--- config.mk ---
export PLATFORM = ihp-sg13g2
export DESIGN_NAME = softmax_job_sched_flat
export DESIGN_NICKNAME = d
export VERILOG_FILES = /design/src/rtl/softmax_job_sched_if.sv /design/src/rtl/softmax_job_sched.sv /design/src/flat_wrapper.sv
export SDC_FILE = /design/constraint.sdc
export NUM_CORES = 1
export LEC_CHECK = 0
export BUFFER_PORTS_ARGS = -buffer_cell sg13g2_buf_4
export CORE_MARGIN = 17
export CORE_UTILIZATION = 51
export CTS_CLUSTER_SIZE = 5
export DETAILED_ROUTE_END_ITERATION = 6
export PLACE_DENSITY = 0.86
export SLEW_MARGIN = 20
export SYNTH_ARGS = -nofsm -noshare
export SYNTH_HDL_FRONTEND = slang
export SYNTH_SLANG_ARGS = --single-unit
--- constraint.sdc ---
create_clock -name clk -period 1.9 [get_ports clk]
set_input_delay 0 -clock clk [delete_from_list [all_inputs] [get_ports clk]]
set_output_delay 0 -clock clk [all_outputs]
set_load 0.03 [all_outputs]
--- src/rtl/softmax_job_sched_if.sv ---
// Requester, engine and completion signals of the softmax job scheduler.
// The scheduler uses master; the requesters/engine side uses slave.
interface softmax_job_sched_if #(
    parameter int NUM_REQ  = 2,
    parameter int ID_W     = 1,
    parameter int ADDRSIZE = 9
);
    logic [NUM_REQ-1:0]          req;
    logic [NUM_REQ*ADDRSIZE-1:0] req_start_addr;
    logic [NUM_REQ*ADDRSIZE-1:0] req_end_addr;
    logic [NUM_REQ-1:0]          ack;
    logic                        eng_reset;
    logic                        eng_init;
    logic                        eng_start;
    logic [ADDRSIZE-1:0]         eng_start_addr;
    logic [ADDRSIZE-1:0]         eng_end_addr;
    logic                        eng_done;
    logic                        out_valid;
    logic [ID_W-1:0]             out_id;
    logic                        cmpl_valid;
    logic [ID_W-1:0]             cmpl_id;
    logic                        cmpl_err;
    logic                        busy;

    modport master (
        input  req, req_start_addr, req_end_addr, eng_done,
        output ack, eng_reset, eng_init, eng_start, eng_start_addr, eng_end_addr,
               out_valid, out_id, cmpl_valid, cmpl_id, cmpl_err, busy
    );

    modport slave (
        output req, req_start_addr, req_end_addr, eng_done,
        input  ack, eng_reset, eng_init, eng_start, eng_start_addr, eng_end_addr,
               out_valid, out_id, cmpl_valid, cmpl_id, cmpl_err, busy
    );
endinterface

--- src/rtl/softmax_job_sched.sv ---
// Round-robin job scheduler for one softmax engine: arbitrates requesters,
// sequences engine reset/init/start/done, tags outputs and reports completion.
module softmax_job_sched #(
    parameter int NUM_REQ  = 2,
    parameter int ID_W     = 1,
    parameter int ADDRSIZE = 9,
    parameter int TIMEOUT  = 4096,
    parameter int TMO_W    = 16
) (
    input  logic clk,
    input  logic reset,
    softmax_job_sched_if.master bus
);
    typedef enum logic [2:0] {
        S_IDLE, S_RST, S_INIT, S_START, S_RUN, S_STREAM, S_CMPL
    } state_t;

    state_t              state, state_nx;
    logic [ID_W-1:0]     ptr, id_q, gnt_idx;
    logic                started;
    logic                gnt_found, job_ok, tmo_hit, err_q, eng_reset_q;
    logic [ADDRSIZE-1:0] start_q, end_q, sel_start, sel_end;
    logic [TMO_W-1:0]    wdog;

    // Scan from the highest offset down so the lowest offset from the base wins.
    // Until the first grant the base is 0 rather than ptr+1.
    always_comb begin : arb
        int base;
        int idx;
        base      = started ? int'(ptr) + 1 : 0;
        idx       = 0;
        gnt_found = 1'b0;
        gnt_idx   = '0;
        sel_start = '0;
        sel_end   = '0;
        for (int k = NUM_REQ - 1; k >= 0; k--) begin
            idx = base + k;
            if (idx >= NUM_REQ) idx = idx - NUM_REQ;
            if (1'(bus.req >> idx)) begin
                gnt_found = 1'b1;
                gnt_idx   = ID_W'(idx);
                sel_start = ADDRSIZE'(bus.req_start_addr >> (idx * ADDRSIZE));
                sel_end   = ADDRSIZE'(bus.req_end_addr >> (idx * ADDRSIZE));
            end
        end
    end

    assign job_ok  = sel_end > sel_start;
    assign tmo_hit = (wdog == TMO_W'(TIMEOUT - 1));

    always_comb begin
        state_nx           = state;
        bus.ack            = '0;
        bus.eng_reset      = eng_reset_q;
        bus.eng_init       = (state == S_INIT);
        bus.eng_start      = (state == S_START);
        bus.eng_start_addr = start_q;
        bus.eng_end_addr   = end_q;
        // Engine outputs are valid whenever done is high after start, including
        // the RUN cycle in which done first rises.
        bus.out_valid      = (state == S_RUN || state == S_STREAM) && bus.eng_done && !tmo_hit;
        bus.out_id         = id_q;
        bus.cmpl_valid     = (state == S_CMPL);
        bus.cmpl_id        = id_q;
        bus.cmpl_err       = (state == S_CMPL) && err_q;
        bus.busy           = (state != S_IDLE);
        if (state == S_IDLE && gnt_found && reset)
            bus.ack = NUM_REQ'(1) << gnt_idx;
        case (state)
            S_IDLE:   if (gnt_found) state_nx = job_ok ? S_RST : S_CMPL;
            S_RST:    state_nx = S_INIT;
            S_INIT:   state_nx = S_START;
            S_START:  state_nx = S_RUN;
            S_RUN:    if (tmo_hit) state_nx = S_CMPL;
                      else if (bus.eng_done) state_nx = S_STREAM;
            S_STREAM: if (tmo_hit || !bus.eng_done) state_nx = S_CMPL;
            S_CMPL:   state_nx = S_IDLE;
            default:  state_nx = S_IDLE;
        endcase
    end

    always_ff @(posedge clk or negedge reset) begin
        if (!reset) begin
            state       <= S_IDLE;
            eng_reset_q <= 1'b1;
            ptr         <= '0;
            started     <= 1'b0;
            id_q        <= '0;
            start_q     <= '0;
            end_q       <= '0;
            err_q       <= 1'b0;
            wdog        <= '0;
        end else begin
            state       <= state_nx;
            eng_reset_q <= (state_nx == S_RST);
            if (state == S_IDLE && gnt_found) begin
                ptr     <= gnt_idx;
                started <= 1'b1;
                id_q    <= gnt_idx;
                start_q <= sel_start;
                end_q   <= sel_end;
                err_q   <= !job_ok;
            end
            if ((state == S_RUN || state == S_STREAM) && tmo_hit) err_q <= 1'b1;
            if (state == S_START) wdog <= '0;
            else if (state == S_RUN || state == S_STREAM) wdog <= wdog + 1'b1;
        end
    end
endmodule

--- src/flat_wrapper.sv ---
// flat-port wrapper written by rule: the top's interface ports become plain ports
module softmax_job_sched_flat 
#(
    parameter int NUM_REQ  = 2,
    parameter int ID_W     = 1,
    parameter int ADDRSIZE = 9,
    parameter int TIMEOUT  = 4096,
    parameter int TMO_W    = 16
)
  (clk, reset, bus_req, bus_req_start_addr, bus_req_end_addr, bus_eng_done, bus_ack, bus_eng_reset, bus_eng_init, bus_eng_start, bus_eng_start_addr, bus_eng_end_addr, bus_out_valid, bus_out_id, bus_cmpl_valid, bus_cmpl_id, bus_cmpl_err, bus_busy);
  softmax_job_sched_if #(.NUM_REQ(NUM_REQ), .ID_W(ID_W), .ADDRSIZE(ADDRSIZE)) bus_i ();
  input  logic clk;
  input  logic reset;
  input wire logic [$bits(bus_i.req)-1:0] bus_req;
  input wire logic [$bits(bus_i.req_start_addr)-1:0] bus_req_start_addr;
  input wire logic [$bits(bus_i.req_end_addr)-1:0] bus_req_end_addr;
  input wire logic [$bits(bus_i.eng_done)-1:0] bus_eng_done;
  output wire logic [$bits(bus_i.ack)-1:0] bus_ack;
  output wire logic [$bits(bus_i.eng_reset)-1:0] bus_eng_reset;
  output wire logic [$bits(bus_i.eng_init)-1:0] bus_eng_init;
  output wire logic [$bits(bus_i.eng_start)-1:0] bus_eng_start;
  output wire logic [$bits(bus_i.eng_start_addr)-1:0] bus_eng_start_addr;
  output wire logic [$bits(bus_i.eng_end_addr)-1:0] bus_eng_end_addr;
  output wire logic [$bits(bus_i.out_valid)-1:0] bus_out_valid;
  output wire logic [$bits(bus_i.out_id)-1:0] bus_out_id;
  output wire logic [$bits(bus_i.cmpl_valid)-1:0] bus_cmpl_valid;
  output wire logic [$bits(bus_i.cmpl_id)-1:0] bus_cmpl_id;
  output wire logic [$bits(bus_i.cmpl_err)-1:0] bus_cmpl_err;
  output wire logic [$bits(bus_i.busy)-1:0] bus_busy;
  assign bus_i.req = bus_req;
  assign bus_i.req_start_addr = bus_req_start_addr;
  assign bus_i.req_end_addr = bus_req_end_addr;
  assign bus_i.eng_done = bus_eng_done;
  assign bus_ack = bus_i.ack;
  assign bus_eng_reset = bus_i.eng_reset;
  assign bus_eng_init = bus_i.eng_init;
  assign bus_eng_start = bus_i.eng_start;
  assign bus_eng_start_addr = bus_i.eng_start_addr;
  assign bus_eng_end_addr = bus_i.eng_end_addr;
  assign bus_out_valid = bus_i.out_valid;
  assign bus_out_id = bus_i.out_id;
  assign bus_cmpl_valid = bus_i.cmpl_valid;
  assign bus_cmpl_id = bus_i.cmpl_id;
  assign bus_cmpl_err = bus_i.cmpl_err;
  assign bus_busy = bus_i.busy;
  softmax_job_sched #(.NUM_REQ(NUM_REQ), .ID_W(ID_W), .ADDRSIZE(ADDRSIZE), .TIMEOUT(TIMEOUT), .TMO_W(TMO_W)) u_core (.clk(clk), .reset(reset), .bus(bus_i));
endmodule
--- ihp-sg13g2_excerpts/config.mk ---
# Excerpt of ihp-sg13g2/config.mk
# The design's config.mk overrides what is set with ?=.
export DONT_USE_CELLS += \
sg13g2_lgcp_1 \
sg13g2_sighold \
sg13g2_slgcp_1 \
sg13g2_dfrbp_2
export MIN_ROUTING_LAYER    ?= Metal2
export MAX_ROUTING_LAYER    ?= Metal5
--- ihp-sg13g2_excerpts/tech.lef ---
# Excerpt of ihp-sg13g2/lef/sg13g2_tech.lef
LAYER Metal2
  TYPE ROUTING ;
  DIRECTION VERTICAL ;
  PITCH 0.48 ;
  WIDTH 0.20 ;
END Metal2
LAYER Metal3
  TYPE ROUTING ;
  DIRECTION HORIZONTAL ;
  PITCH 0.42 ;
  WIDTH 0.20 ;
END Metal3
LAYER Metal4
  TYPE ROUTING ;
  DIRECTION VERTICAL ;
  PITCH 0.48 ;
  WIDTH 0.20 ;
END Metal4
LAYER Metal5
  TYPE ROUTING ;
  DIRECTION HORIZONTAL ;
  PITCH 0.42 ;
  WIDTH 0.20 ;
END Metal5
# Excerpt of ihp-sg13g2/lef/sg13g2_stdcell.lef
SITE CoreSite
  CLASS CORE ;
  SIZE 0.48 BY 3.78 ;
END CoreSite
--- ihp-sg13g2_excerpts/setRC.tcl ---
# Excerpt of ihp-sg13g2/setRC.tcl
# kohm/um and pF/um, for estimates until the routed wires are extracted.
set_layer_rc -layer Metal2 -resistance 2.53519E-03 -capacitance 1.69121E-04
set_layer_rc -layer Metal3 -resistance 1.54329E-03 -capacitance 1.82832E-04
set_layer_rc -layer Metal4 -resistance 6.31424E-04 -capacitance 1.66454E-04
set_layer_rc -layer Metal5 -resistance 6.84051E-04 -capacitance 8.57431E-05
set_wire_rc -signal -resistance 2.07259E-03 -capacitance 1.73072E-04
set_wire_rc -clock -resistance 2.48603E-03 -capacitance 1.44812E-04
--- ihp-sg13g2_excerpts/cells.lib ---
/* Excerpt of the cell library that the flow read, with its values unchanged. Cells: for some kinds
   of gate, the type with the most total area after synthesis of the first run. Some cells of the
   worst setup path after layout of the first run are included. Some of that path's arcs have their
   delay table, with only the index points near the path's slews and loads. Of an arc's conditions,
   only those that set its delay on the path are kept. Everything else is left out. */
/* ihp-sg13g2/lib/sg13g2_stdcell_typ_1p20V_25C.lib */
library (sg13g2_stdcell_typ_1p20V_25C) {
  delay_model : table_lookup;
  capacitive_load_unit (1,pf);
  leakage_power_unit : "1pW";
  time_unit : "1ns";
  voltage_unit : "1V";
  input_threshold_pct_fall : 50;
  input_threshold_pct_rise : 50;
  nom_temperature : 25;
  nom_voltage : 1.2;
  output_threshold_pct_fall : 50;
  output_threshold_pct_rise : 50;
  slew_lower_threshold_pct_fall : 20;
  slew_lower_threshold_pct_rise : 20;
  slew_upper_threshold_pct_fall : 80;
  slew_upper_threshold_pct_rise : 80;
  operating_conditions (sg13g2_stdcell_typ_1p20V_25C) {
    process : 1;
    temperature : 25;
    voltage : 1.2;
  }
  lu_table_template (TIMING_DELAY_7x7ds1) {
    variable_1 : input_net_transition;
    variable_2 : total_output_net_capacitance;
  }
  cell (sg13g2_a21o_2) {
    area : 14.5152;
    pin (X) {
      direction : "output";
      function : "((A1*A2)+B1)";
      timing () {
        related_pin : "A1";
        timing_sense : positive_unate;
        timing_type : combinational;
        when : "!B1";
        cell_rise (TIMING_DELAY_7x7ds1) {
          index_1 ("0.0186, 0.0966, 0.174");
          index_2 ("0.001, 0.0468, 0.078");
          values ( \
            "0.086373, 0.163742, 0.207895", \
            "0.124011, 0.201969, 0.246074", \
            "0.15128, 0.230672, 0.274911" \
          );
        }
      }
    }
    pin (A1) {
      direction : "input";
      capacitance : 0.00289873;
    }
    pin (A2) {
      direction : "input";
      capacitance : 0.00289238;
    }
    pin (B1) {
      direction : "input";
      capacitance : 0.00274853;
    }
  }
  cell (sg13g2_a21oi_1) {
    area : 9.072;
    cell_leakage_power : 114.477;
    pin (Y) {
      direction : "output";
      function : "!((A1*A2)+B1)";
    }
    pin (A1) {
      direction : "input";
      capacitance : 0.00301392;
    }
    pin (A2) {
      direction : "input";
      capacitance : 0.00304949;
    }
    pin (B1) {
      direction : "input";
      capacitance : 0.00287829;
    }
  }
  cell (sg13g2_and3_1) {
    area : 12.7008;
    cell_leakage_power : 146.662;
    pin (X) {
      direction : "output";
      function : "(A*B*C)";
    }
    pin (A) {
      direction : "input";
      capacitance : 0.00253572;
    }
    pin (B) {
      direction : "input";
      capacitance : 0.00251441;
    }
    pin (C) {
      direction : "input";
      capacitance : 0.00252248;
    }
  }
  cell (sg13g2_buf_1) {
    area : 7.2576;
    pin (X) {
      direction : "output";
      function : "A";
      timing () {
        related_pin : "A";
        timing_sense : positive_unate;
        timing_type : combinational;
        cell_rise (TIMING_DELAY_7x7ds1) {
          index_1 ("0.0186, 0.0966, 0.174");
          index_2 ("0.0234, 0.039");
          values ( \
            "0.115315, 0.158891", \
            "0.149228, 0.192875", \
            "0.170779, 0.214343" \
          );
        }
      }
    }
    pin (A) {
      direction : "input";
      capacitance : 0.00226339;
    }
  }
  cell (sg13g2_dfrbpq_1) {
    area : 48.9888;
    cell_leakage_power : 510.516;
    pin (Q) {
      direction : "output";
      function : "IQ";
      timing () {
        related_pin : "CLK";
        timing_sense : non_unate;
        timing_type : rising_edge;
        cell_rise (TIMING_DELAY_7x7ds1) {
          index_1 ("0.0186, 0.0966");
          index_2 ("0.0234, 0.039");
          values ( \
            "0.221556, 0.264872", \
            "0.259702, 0.303134" \
          );
        }
      }
    }
    pin (CLK) {
      direction : "input";
      capacitance : 0.00276968;
    }
    pin (D) {
      direction : "input";
      capacitance : 0.00141962;
    }
    pin (RESET_B) {
      direction : "input";
      capacitance : 0.00508666;
    }
    ff (IQ,IQN) {
      clear : "RESET_B'";
      clocked_on : "CLK";
      next_state : "D";
    }
  }
  cell (sg13g2_nand2_1) {
    area : 7.2576;
    cell_leakage_power : 81.2456;
    pin (Y) {
      direction : "output";
      function : "!(A*B)";
    }
    pin (A) {
      direction : "input";
      capacitance : 0.00288593;
    }
    pin (B) {
      direction : "input";
      capacitance : 0.00297812;
    }
  }
  cell (sg13g2_nand3b_1) {
    area : 12.7008;
    pin (Y) {
      direction : "output";
      function : "!(!A_N*B*C)";
      timing () {
        related_pin : "A_N";
        timing_sense : positive_unate;
        timing_type : combinational;
        cell_rise (TIMING_DELAY_7x7ds1) {
          index_1 ("0.0186, 0.0966, 0.174, 0.3294");
          index_2 ("0.001, 0.0234, 0.039");
          values ( \
            "0.0549079, 0.1195, 0.162832", \
            "0.088347, 0.153572, 0.19705", \
            "0.109583, 0.17525, 0.218786", \
            "0.139806, 0.207043, 0.25019" \
          );
        }
      }
    }
    pin (A_N) {
      direction : "input";
      capacitance : 0.00222256;
    }
    pin (B) {
      direction : "input";
      capacitance : 0.00297309;
    }
    pin (C) {
      direction : "input";
      capacitance : 0.00298984;
    }
  }
  cell (sg13g2_o21ai_1) {
    area : 9.072;
    cell_leakage_power : 126.64;
    pin (Y) {
      direction : "output";
      function : "!((A1+A2)*B1)";
      timing () {
        related_pin : "A2";
        timing_sense : negative_unate;
        timing_type : combinational;
        cell_rise (TIMING_DELAY_7x7ds1) {
          index_1 ("0.0966, 0.174");
          index_2 ("0.001, 0.0234");
          values ( \
            "0.0878974, 0.251992", \
            "0.108542, 0.286795" \
          );
        }
      }
    }
    pin (A1) {
      direction : "input";
      capacitance : 0.00337155;
    }
    pin (A2) {
      direction : "input";
      capacitance : 0.0033406;
    }
    pin (B1) {
      direction : "input";
      capacitance : 0.00320963;
    }
  }
}
* The excerpt's cells in the synthesized netlist of the first run
Instances and area:
- dfrbpq_1 | count 41, area of all instances 2008.5 um^2
- o21ai_1 | count 36, area of all instances 326.6 um^2
- nand2_1 | count 39, area of all instances 283.0 um^2
- a21oi_1 | count 20, area of all instances 181.4 um^2
- and3_1 | count 8, area of all instances 101.6 um^2
- buf_1 | count 7, area of all instances 50.8 um^2
- nand3b_1 | count 4, area of all instances 50.8 um^2
- a21o_2 | count 1, area of all instances 14.5 um^2
- types not in the excerpt (21) | count 109, area of all instances 1108.1 um^2
- total | count 265, area of all instances 4125.5 um^2

* Cell delays on the worst setup path of the routed design of the first run
Extracted parasitics: loads include the wires, and delays are computed at the effective capacitance, not at the whole load.
Launch: kind register -> register, launch clock arrival 0.2251 ns
Arc by arc:
- dfrbpq_1 | timing arc CLK -> Q, edge in and out rise -> rise, input wire delay 0.0000 ns, input transition 0.0460 ns, fanout 7, load capacitance 0.0276 pF, arc delay 0.2466 ns, output arrival 0.4717 ns
- nand3b_1 | timing arc A_N -> Y, edge in and out rise -> rise, input wire delay 0.0001 ns, input transition 0.1177 ns, fanout 2, load capacitance 0.0060 pF, arc delay 0.1088 ns, output arrival 0.5805 ns
- buf_1 | timing arc A -> X, edge in and out rise -> rise, input wire delay 0.0000 ns, input transition 0.0474 ns, fanout 7, load capacitance 0.0333 pF, arc delay 0.1552 ns, output arrival 0.7358 ns
- nand3_1 | timing arc C -> Y, edge in and out rise -> fall, input wire delay 0.0007 ns, input transition 0.1414 ns, fanout 2, load capacitance 0.0081 pF, arc delay 0.1392 ns, output arrival 0.8756 ns
- a221oi_1 | timing arc B1 -> Y, edge in and out fall -> rise, input wire delay 0.0000 ns, input transition 0.1022 ns, fanout 4, load capacitance 0.0220 pF, arc delay 0.3146 ns, output arrival 1.1902 ns
- o21ai_1 | timing arc A1 -> Y, edge in and out rise -> fall, input wire delay 0.0003 ns, input transition 0.3287 ns, fanout 1, load capacitance 0.0093 pF, arc delay 0.1641 ns, output arrival 1.3546 ns
- o21ai_1 | timing arc A2 -> Y, edge in and out fall -> rise, input wire delay 0.0002 ns, input transition 0.1062 ns, fanout 1, load capacitance 0.0038 pF, arc delay 0.1109 ns, output arrival 1.4656 ns
- a21o_2 | timing arc A1 -> X, edge in and out rise -> rise, input wire delay 0.0000 ns, input transition 0.0844 ns, fanout 2, load capacitance 0.0112 pF, arc delay 0.1355 ns, output arrival 1.6012 ns
- a221oi_1 | timing arc B1 -> Y, edge in and out rise -> fall, input wire delay 0.0001 ns, input transition 0.0408 ns, fanout 2, load capacitance 0.0060 pF, arc delay 0.0765 ns, output arrival 1.6778 ns
- or3_1 | timing arc C -> X, edge in and out fall -> fall, input wire delay 0.0000 ns, input transition 0.1013 ns, fanout 1, load capacitance 0.0018 pF, arc delay 0.1455 ns, output arrival 1.8234 ns
At the end point: arrival time 1.8234 ns, required time 2.0130 ns, setup slack 0.1897 ns

==> results of run 1 <==
==> state kept, by name, summed over array words and instances (netlist names) <==
signal,count
u_core.started,1
u_core.state,3
u_core.bus.eng_start_addr,9
u_core.err_q,1
u_core.bus.eng_end_addr,9
u_core.ptr,1
u_core.bus.eng_reset,1
u_core.wdog,16
==> power by group through the flow <==
| stage | sequential (mW) | combinational, mW | clock, mW |
|---|---|---|---|
| final | 1.62 | 1.22 | 0.385 |
| after floorplan | 1.76 | 0.583 | 0 |
| after CTS | 1.63 | 1.23 | 0.393 |
| after detailed placement | 1.64 | 1.21 | 0 |
| after global routing | 1.65 | 1.33 | 0.427 |
| after global placement | 1.63 | 1.18 | 0 |
==> layer usage <==
layer   up-vias  global-route usage [%]  part of all wire [%]  wire [microns]
Metal5        -                       0                     0               0
Metal4        0                  0.4022                   3.9             342
Metal3       56                   12.18                    43            3792
Metal2      957                   21.26                    53            4669
Metal1     1162                       -                     -               -
==> layout make-up <==
class / instances / area (sq um) / area share [%]
Clock inverter: 7 / 38.10 / 0.7009
Multi-Input combinational cell: 204 / 1965 / 36.15
Timing Repair Buffer: 96 / 1245 / 22.90
Clock buffer: 9 / 130.6 / 2.403
Inverter: 9 / 48.99 / 0.9012
Sequential cell: 41 / 2009 / 36.95
==> cell usage in the layout (no fill, tap or decap), drive strengths merged, types with 2 or more instances in the layout <==
| cell type | synthesis | layout |
|---|---|---|
| a22oi | 13 | 13 |
| a21o | 9 | 9 |
| mux2 | 5 | 5 |
| dfrbpq | 41 | 41 |
| nor3 | 3 | 3 |
| xor2 | 3 | 3 |
| nor2 | 14 | 14 |
| nand2 | 39 | 39 |
| xnor2 | 2 | 2 |
| nand3 | 11 | 11 |
| a21oi | 21 | 21 |
| a221oi | 3 | 3 |
| nand3b | 4 | 4 |
| dlygate4sd3 | 0 | 5 |
| inv | 9 | 16 |
| nand4 | 3 | 3 |
| buf | 11 | 100 |
| and2 | 11 | 11 |
| nand2b | 6 | 6 |
| and3 | 9 | 9 |
| nor2b | 9 | 9 |
| o21ai | 36 | 36 |
==> path summary, 6_finish.rpt <==
kind / slack [ns] / to / startpoint
max in group asynchronous: 0.94 / u_core.bus.eng_end_addr[4] / reset
min reg2reg: 0.29 / u_core.bus.eng_start_addr[1] / u_core.bus.eng_start_addr[1]
max reg2reg: 0.19 / u_core.state[1] / u_core.ptr
min in group asynchronous: 0.35 / u_core.state[0] / reset
min: 0.009 / u_core.bus.eng_end_addr[8] / bus_req_end_addr[8]
max: 0.19 / u_core.state[1] / u_core.ptr
==> logic make-up (layout without fill, tap and decap cells) <==
kind of cell / Yosys count / after routing / synth area share (%)
mux: 5 / 5 / 2.199
simple gates: 112 / 112 / 23.71
buf+inv: 20 / 121 / 3.694
xor+xnor: 5 / 5 / 1.759
flops: 41 / 41 / 48.69
compound gates: 82 / 82 / 19.96
==> tightest hold or removal path, stage by stage <==
cell and delay [ns]:
buf_4 0.06, a22oi_1 0.08, o21ai_1 0.06
==> through the flow <==
step | utilization [%] | std cells | instance area (sq um) | total power [mW] | worst slack [ns]
2_1_floorplan | - | 265 | 4126 | 2.340 | 0.3875
3_3_place_gp | 66.81 | 345 | 5186 | 2.816 | 0.3054
3_5_place_dp | 66.81 | 345 | 5186 | 2.846 | 0.2276
4_1_cts | 70.03 | 366 | 5436 | 3.250 | 0.2180
5_1_grt | 70.03 | 366 | 5436 | 3.406 | 0.01064
6_report | 70.03 | 366 | 5436 | 3.231 | 0.1897
==> results_dict.tcl, run 1 <==
set metrics [dict create \
    status "finished clean" \
    worst_hold_slack_ns 0.009015 \
    drc 0 \
    cts_resized 0 \
    seqPwrFrac_pct 50.2 \
    layout.nets 402 \
    avgSynthCellArea_sq_um 15.57 \
    gp_congestion 0.4921 \
    grt_pass1_vias 2229 \
    crit_slowest_cell "a221oi_1" \
    grt_setup_unrepaired "false" \
    layout-drive-gt1-share_pct 22.40 \
    dr.pass1.iters 4 \
    boundaryPins 70 \
    fp.dieH_microns 123.9 \
    vias_per_cell 5.943 \
    crit_fanout 7 \
    critPathKind "reg2reg" \
    antenna_found_initial 0 \
    yosysWarningCount 1 \
    ant_nets 0 \
    grt_usage_pct 8.148 \
    ys.flop_type "dfrbpq_1" \
    p_switching_mw 1.002 \
    syn_inst 265 \
    port_buffers 69 \
    synthesis.nets 306 \
    yosysUniqueCellTypes 29 \
    max_stage_delay_ns 0.31 \
    first_iter_violations 151 \
    slew_headroom_pct 85.40 \
    ir_drop_uv 8071 \
    p_per_area_mw_per_mm2 594.4 \
    fin_setup_tns_ns 0 \
    tap_cells 0 \
    swShare_pct 31.00 \
    clockBufferDepth 2 \
    period_share_pct 90.02 \
    start_kind "flop" \
    dieArea_sq_mm 0.01536 \
    synth_commonest_cells "dfrbpq_1 (41), nand2_1 (39), o21ai_1 (36)" \
    cp_data_required_time_ns 2.01 \
    fin_crit_ns 1.710 \
    clkSlewWorstSetupHoldPaths_ns 0.05 \
    grt_max_degree 9 \
    dp_hpwl_microns 7332 \
    cts-buffers-inserted 9 \
    critPathBufInv 1 \
    syn2layout_area_growth_pct 31.75 \
    wire_per_inst_microns 24.05 \
    ctsRootBufferMaster "buf_4" \
    netlist_area_sq_mm 0.004126 \
    hold_buffers 5 \
    fp.dieW_microns 123.9 \
    fmaxAchievable_ghz 0.5847 \
    worst-r2r-cell-count 9 \
    synth-seq-cells 41 \
    grt_pass1_wl_microns 14140 \
    n_antenna_cell 0 \
    slew_violations 0 \
    path_cells "nand3b_1, buf_1, nand3_1, a221oi_1, o21ai_1, o21ai_1, a21o_2, a221oi_1, or3_1" \
    yosys.area.top_type "dfrbpq_1" \
    row_count 23 \
    worstPathArrival_ns 1.82 \
    worst_slew_pin_slew_ns 0.3661 \
    synth.area.top_cells "dfrbpq_1 (49%), o21ai_1 (7.9%), nand2_1 (6.9%), a21oi_1 (4.4%), a22oi_1 (3.4%)" \
    start_util_pct 53.16 \
    p_clk_share_pct 11.9 \
    htreeDepth 3 \
    end_kind "flop" \
    synth.most_common_cell "dfrbpq_1" \
    vias 2175 \
    overflow 0 \
    worstHoldPathType "in2reg" \
    holdPathStages 3 \
    core_area_sq_mm 0.007762 \
    p_leak_nw 184.6 \
    yosysSeqAreaShare_pct 48.69 \
    clk_latency_ns 0.23 \
    fin_skew_ns 0.006008 \
    post-cts-setup-buffers 0 \
    drv_fanout 0 \
    cts_sinks 41 \
    fill_cells 377 \
    crit_family "compound AO/OA/AOI/OAI gates" \
    cp.depth 9 \
    synth_top_area_share_pct 48.69 \
    setup_viol 0 \
    routed_wl_microns 8804 \
    hold_viol 0 \
    intPower_mw 2.229 \
    cts_tree "built" \
    p_comb_share_pct 37.9 \
    drv_cap 0 \
]
(Power assumes the default switching activity.)
==> inputs of run 2 (changes only) <==
- CORE_UTILIZATION: 51 -> 48
- MAX_ROUTING_LAYER: default -> Metal4
- PLACE_DENSITY: 0.86 -> 0.85
- clock period: 1.9 -> 1.49 ns (I/O delays scaled with it)
==> run 2 against run 1 <==
Compared with the run above: fmax up 15%; non-clock buffer count up 32; first-iteration DRC count down 4.6%; clock power up 29%; worst setup slack worse by 0.19 ns; sequential share of layout area down 1.9 points; hold slack better by 0.015 ns; clock-buffer cell count unchanged.
==> results_dict.tcl, run 2 (synthesized netlist as in run 1, its figures left out) <==
set metrics [dict create \
    layout_commonest_cell "buf_4" \
    fmaxAchievable_ghz 0.6712 \
    grt_pass1_wl_microns 14770 \
    core_area_sq_mm 0.008361 \
    fin_skew_ns 0.01019 \
    row_count 24 \
    wire_per_inst_microns 23.95 \
    grt_usage_pct 11.62 \
    first_iter_violations 144 \
    end_kind "flop" \
    worstPathArrival_ns 1.60 \
    hold_viol 0 \
    slew_headroom_pct 86.46 \
    cp_data_required_time_ns 1.60 \
    overflow 0 \
    htreeDepth 3 \
    vias 2377 \
    largest_reg_flops 16 \
    boundaryPins 70 \
    grt_pass1_vias 2317 \
    gp_congestion 0.6803 \
    ctsRootBufferMaster "buf_4" \
    layout-drive-gt1-share_pct 23.62 \
    dieArea_sq_mm 0.01606 \
    ant_nets 0 \
    worstHoldPathType "in2reg" \
    drv_fanout 0 \
    grt_setup_unrepaired "true" \
    slew_violations 0 \
    tap_cells 0 \
    status "finished clean" \
    ir_drop_uv 7983 \
    fin_crit_ns 1.490 \
    port_buffers 69 \
    dp_hpwl_microns 7616 \
    layout.nets 434 \
    setup_viol 0 \
    cts_sinks 41 \
    post-route-util_pct 68.58 \
    start_kind "flop" \
    routed_wl_microns 9533 \
    grt_max_degree 9 \
    start_util_pct 49.35 \
    syn2layout_area_growth_pct 38.96 \
    drv_cap 0 \
    fp.dieW_microns 126.7 \
    vias_per_cell 5.972 \
    worst_hold_slack_ns 0.02393 \
    n_antenna_cell 0 \
    fill_cells 397 \
    clk_latency_ns 0.23 \
    critPathKind "reg2reg" \
    cts_tree "built" \
    antenna_found_initial 0 \
    crit_fanout 5 \
    worst_slew_pin_slew_ns 0.3394 \
    dr.pass1.iters 4 \
    p_leak_nw 209.9 \
    drc 0 \
    layout_common_cells "buf_4 (78), buf_1 (48), nand2_1 (39), dfrbpq_1 (39), o21ai_1 (36)" \
    cts-buffers-inserted 9 \
    clockBufferDepth 2 \
    p_per_area_mw_per_mm2 738.1 \
    clkSlewWorstSetupHoldPaths_ns 0.04 \
    top_register "u_core.wdog" \
    period_share_pct 100.0 \
    fp.dieH_microns 126.7 \
]
## run 2: final timing paths
path                                                 start  slack [ns]  cells after the start                      endpoint
worst min register to register  u_core.bus.eng_end_addr[4]        0.29                      2    u_core.bus.eng_end_addr[4]
worst max register to register                  u_core.ptr     0.00007                      9               u_core.state[1]
worst min-delay path                  bus_req_end_addr[17]        0.02                      3    u_core.bus.eng_end_addr[8]
worst max-delay path                            u_core.ptr     0.00007                      9               u_core.state[1]
min in group asynchronous                            reset        0.35                      2               u_core.wdog[13]
max in group asynchronous                            reset        0.65                      4  u_core.bus.eng_start_addr[4]
## run 2: stage by stage
step / power, mW / TNS (ns) / worst slack, ns / cells / cell area (sq um)
6_report: 4.232 / 0 / 0.00006695 / 398 / 5734
5_1_grt: 4.463 / -0.2686 / -0.1060 / 398 / 5734
4_1_cts: 4.223 / 0 / 0.005134 / 389 / 5625
3_5_place_dp: 3.691 / -0.1786 / -0.07488 / 360 / 5327
3_3_place_gp: 3.648 / 0 / 0.007206 / 360 / 5327
2_1_floorplan: 2.987 / 0 / 0.02909 / 265 / 4128
## run 2: cell type report
type                            count  area (sq um)  area share [%]
Multi-Input combinational cell    204          1989           34.68
Timing Repair Buffer              128          1515           26.42
Clock buffer                        9         130.6           2.278
Inverter                            9         48.99          0.8544
Clock inverter                      7         38.10          0.6646
Sequential cell                    41          2012           35.09
## run 2: layer usage
| layer | global-route usage [%] | routed length [microns] | vias to the layer above |
|---|---|---|---|
| Metal5 | - | 0 | - |
| Metal4 | 0 | 450 | 0 |
| Metal3 | 11.68 | 3920 | 84 |
| Metal2 | 23.15 | 5162 | 1063 |
| Metal1 | - | - | 1230 |
## run 2: where the power goes
part | switching, mW | total [mW] | internal (mW)
logic | 0.928 | 1.67 | 0.744
registers | 0.136 | 2.07 | 1.93
clock network | 0.259 | 0.495 | 0.236
## run 2: worst max-delay path, stage by stage, from the launching register on
cell      delay [ns]
dfrbpq_2        0.20
nand2b_1        0.12
a21oi_2         0.15
buf_1           0.11
a21o_1          0.16
o21ai_1         0.10
nand3b_1        0.11
a21o_2          0.15
a221oi_1        0.16
or3_1           0.12
## run 2: repair_timing
action / 4_1_cts / 5_1_grt
pin swaps: 9 / 12
endpoints found under the setup margin: 4 / 7
cloned: 0 / 0
hold endpoints to repair: 7 / 2
hold buffers: 3 / 2
setup buffers: 10 / 7
resized for setup: 3 / 6
==> inputs of run 3 (changes only) <==
- CORE_UTILIZATION: 48 -> 25
- PLACE_DENSITY: 0.85 -> 0.52
==> run 3 against run 2 <==
Compared with the run above: combinational power is 4% higher; largest cell class unchanged; critical path depth grew 1; highest routed layer unchanged; sequential share of layout area shrank 0.41 points; the run now ends with setup timing unresolved; critical path type unchanged; register-to-register slack barely moved; power up 1.7%; sequential power barely moved; via count shrank 1.8%; flip-flop and latch count unchanged; final cell count rose by 1.5%; hold slack got worse by 0.014 ns.
==> results_dict.tcl, run 3 (synthesized netlist as in run 1, its figures left out) <==
set metrics [dict create \
    start_util_pct 25.81 \
    p_leak_nw 669.1 \
    clk_latency_ns 0.23 \
    cts_sinks 41 \
    grt_setup_unrepaired "true" \
    dr.pass1.iters 4 \
    layout_commonest_cell "buf_4" \
    path_cells "nand3b_1, and2_2, buf_1, a221oi_1, buf_1, a21oi_2, nand2_1, nand2_1, a221oi_1, or3_1" \
    crit_slowest_cell "a221oi_1" \
    r2r-start "u_core.ptr" \
    clkSlewWorstSetupHoldPaths_ns 0.05 \
    dr_wl_metal3_microns 5356 \
    vias 2335 \
    hold_viol 0 \
    overflow 0 \
    grt_pass1_wl_microns 15540 \
    crit_family "simple AND/OR/NAND/NOR gates" \
    ant_nets 0 \
    antenna_found_initial 0 \
    wl_metal4_microns 114 \
    dp_slack_ns -0.01996 \
    wire_per_inst_microns 25.11 \
    hold_end "u_core.bus.eng_start_addr[2]" \
    worst-r2r-cell-count 10 \
    gp_congestion 0.7267 \
    worstPathArrival_ns 1.62 \
    layout_setup_ws_ns -0.01369 \
    fin_cells 404 \
    layout-drive-gt1-share_pct 24.01 \
    fin_area_sq_mm 0.005801 \
    crit_fanout 6 \
    r2r_slack_ns -0.01 \
    drv_cap 0 \
    fin_setup_tns_ns -0.01369 \
    cts_tree "built" \
    layout_common_cells "buf_4 (80), buf_1 (49), nand2_1 (39), dfrbpq_1 (39), o21ai_1 (36)" \
    ir_drop_uv 12190 \
    slew_headroom_pct 88.92 \
    n_antenna_cell 0 \
    dp_hpwl_microns 8160 \
    htreeDepth 3 \
    setup_viol 1 \
    fp.dieH_microns 162.5 \
    fmaxAchievable_ghz 0.6650 \
    wl_metal2_microns 4671 \
    vias_per_cell 5.780 \
    end_kind "flop" \
    worstHoldPathType "in2reg" \
    rr_endpoint "u_core.state[1]" \
    core_area_sq_mm 0.01599 \
    first_iter_violations 67 \
    holdPathStages 3 \
    drv_fanout 0 \
    violations "setup timing" \
    max_stage_delay_ns 0.21 \
    critPathBufInv 2 \
    worst_hold_slack_ns 0.01014 \
    post_dp_cell_area_sq_mm 0.005363 \
    p_per_area_mw_per_mm2 742.0 \
    status "finished with violations" \
    place_inst 363 \
    fin_crit_ns 1.504 \
    post-route-util_pct 36.28 \
    grt_pass1_vias 2554 \
    critPathKind "reg2reg" \
    cp_data_required_time_ns 1.61 \
    row_count 33 \
    hp-start "bus_req_start_addr[11]" \
    fp.dieW_microns 162.5 \
    largest_reg_flops 16 \
    start_kind "flop" \
    dieArea_sq_mm 0.02639 \
    grt_max_degree 9 \
    top_register "u_core.wdog" \
    cts-buffers-inserted 9 \
    tap_cells 0 \
    clockBufferDepth 2 \
    total_power_mw 4.304 \
    period_share_pct 100.9 \
    worst_slew_pin_slew_ns 0.2779 \
    port_buffers 69 \
    layout.nets 440 \
    drc 0 \
    boundaryPins 70 \
    slew_violations 0 \
    syn2layout_area_growth_pct 40.59 \
    grt_usage_pct 7.348 \
    fin_skew_ns 0.005216 \
    ctsRootBufferMaster "buf_4" \
    routed_wl_microns 10140 \
]
[run 3: cell types whose count changed in the layout (fill, tap and decap cells not counted)]
| cell | previous run | this run |
|---|---|---|
| nor2_1 | 13 | 14 |
| buf_1 | 48 | 49 |
| buf_2 | 4 | 6 |
| dlygate4sd3_1 | 5 | 6 |
| nor2_2 | 1 | 0 |
| buf_4 | 78 | 80 |
[run 3: worst max-delay path by stage]
stage / startpoint / endpoint / slack, ns / cells past startpoint
2_1_floorplan: u_core.ptr / u_core.state[1] / 0.03 / 10
3_3_place_gp: u_core.ptr / u_core.state[1] / 0.03 / 8
3_5_place_dp: u_core.ptr / u_core.state[1] / -0.02 / 9
4_1_cts: u_core.ptr / u_core.state[1] / 0.005 / 8
5_1_grt: u_core.ptr / u_core.state[1] / -0.14 / 9
6_report: u_core.ptr / u_core.state[1] / -0.01 / 10
[run 3: layout make-up]
| cell class | instances | area [sq um] |
|---|---|---|
| flip-flops and latches | 41 | 2012 |
| clock buffers | 9 | 130.6 |
| repair buffers | 134 | 1586 |
| clock inverters | 7 | 38.10 |
| multi-input cells | 204 | 1985 |
| fillers | 1050 | 10190 |
| inverters | 9 | 48.99 |
[run 3: what timing repair did]
| item | 4_1_cts | 5_1_grt |
|---|---|---|
| hold endpoints to repair | 3 | 0 |
| hold buffers | 6 | 0 |
| gates resized for setup | 3 | 8 |
| setup endpoints to repair | 2 | 9 |
| setup buffers | 7 | 15 |
| pin swaps | 2 | 13 |
[run 3: layer usage]
metal	GRT usage, %	vias to the layer above	share of wire [%]
Metal2	11.26	1071	46
Metal4	0	0	1.1
Metal1	-	1242	-
Metal5	-	-	0
Metal3	9.995	22	53
[run 3: power by group]
group | switching, mW | total [mW] | internal, mW
logic | 0.938 | 1.73 | 0.788
clock network | 0.278 | 0.515 | 0.236
registers | 0.134 | 2.06 | 1.93
[run 3: worst register-to-register path, stage delays in order, from the launching register on]
cell and delay, ns:
dfrbpq_2 0.20, nand3b_1 0.13, and2_2 0.15, buf_1 0.09, a221oi_1 0.20, buf_1 0.12
a21oi_2 0.04, nand2_1 0.06, nand2_1 0.06, a221oi_1 0.21, or3_1 0.13
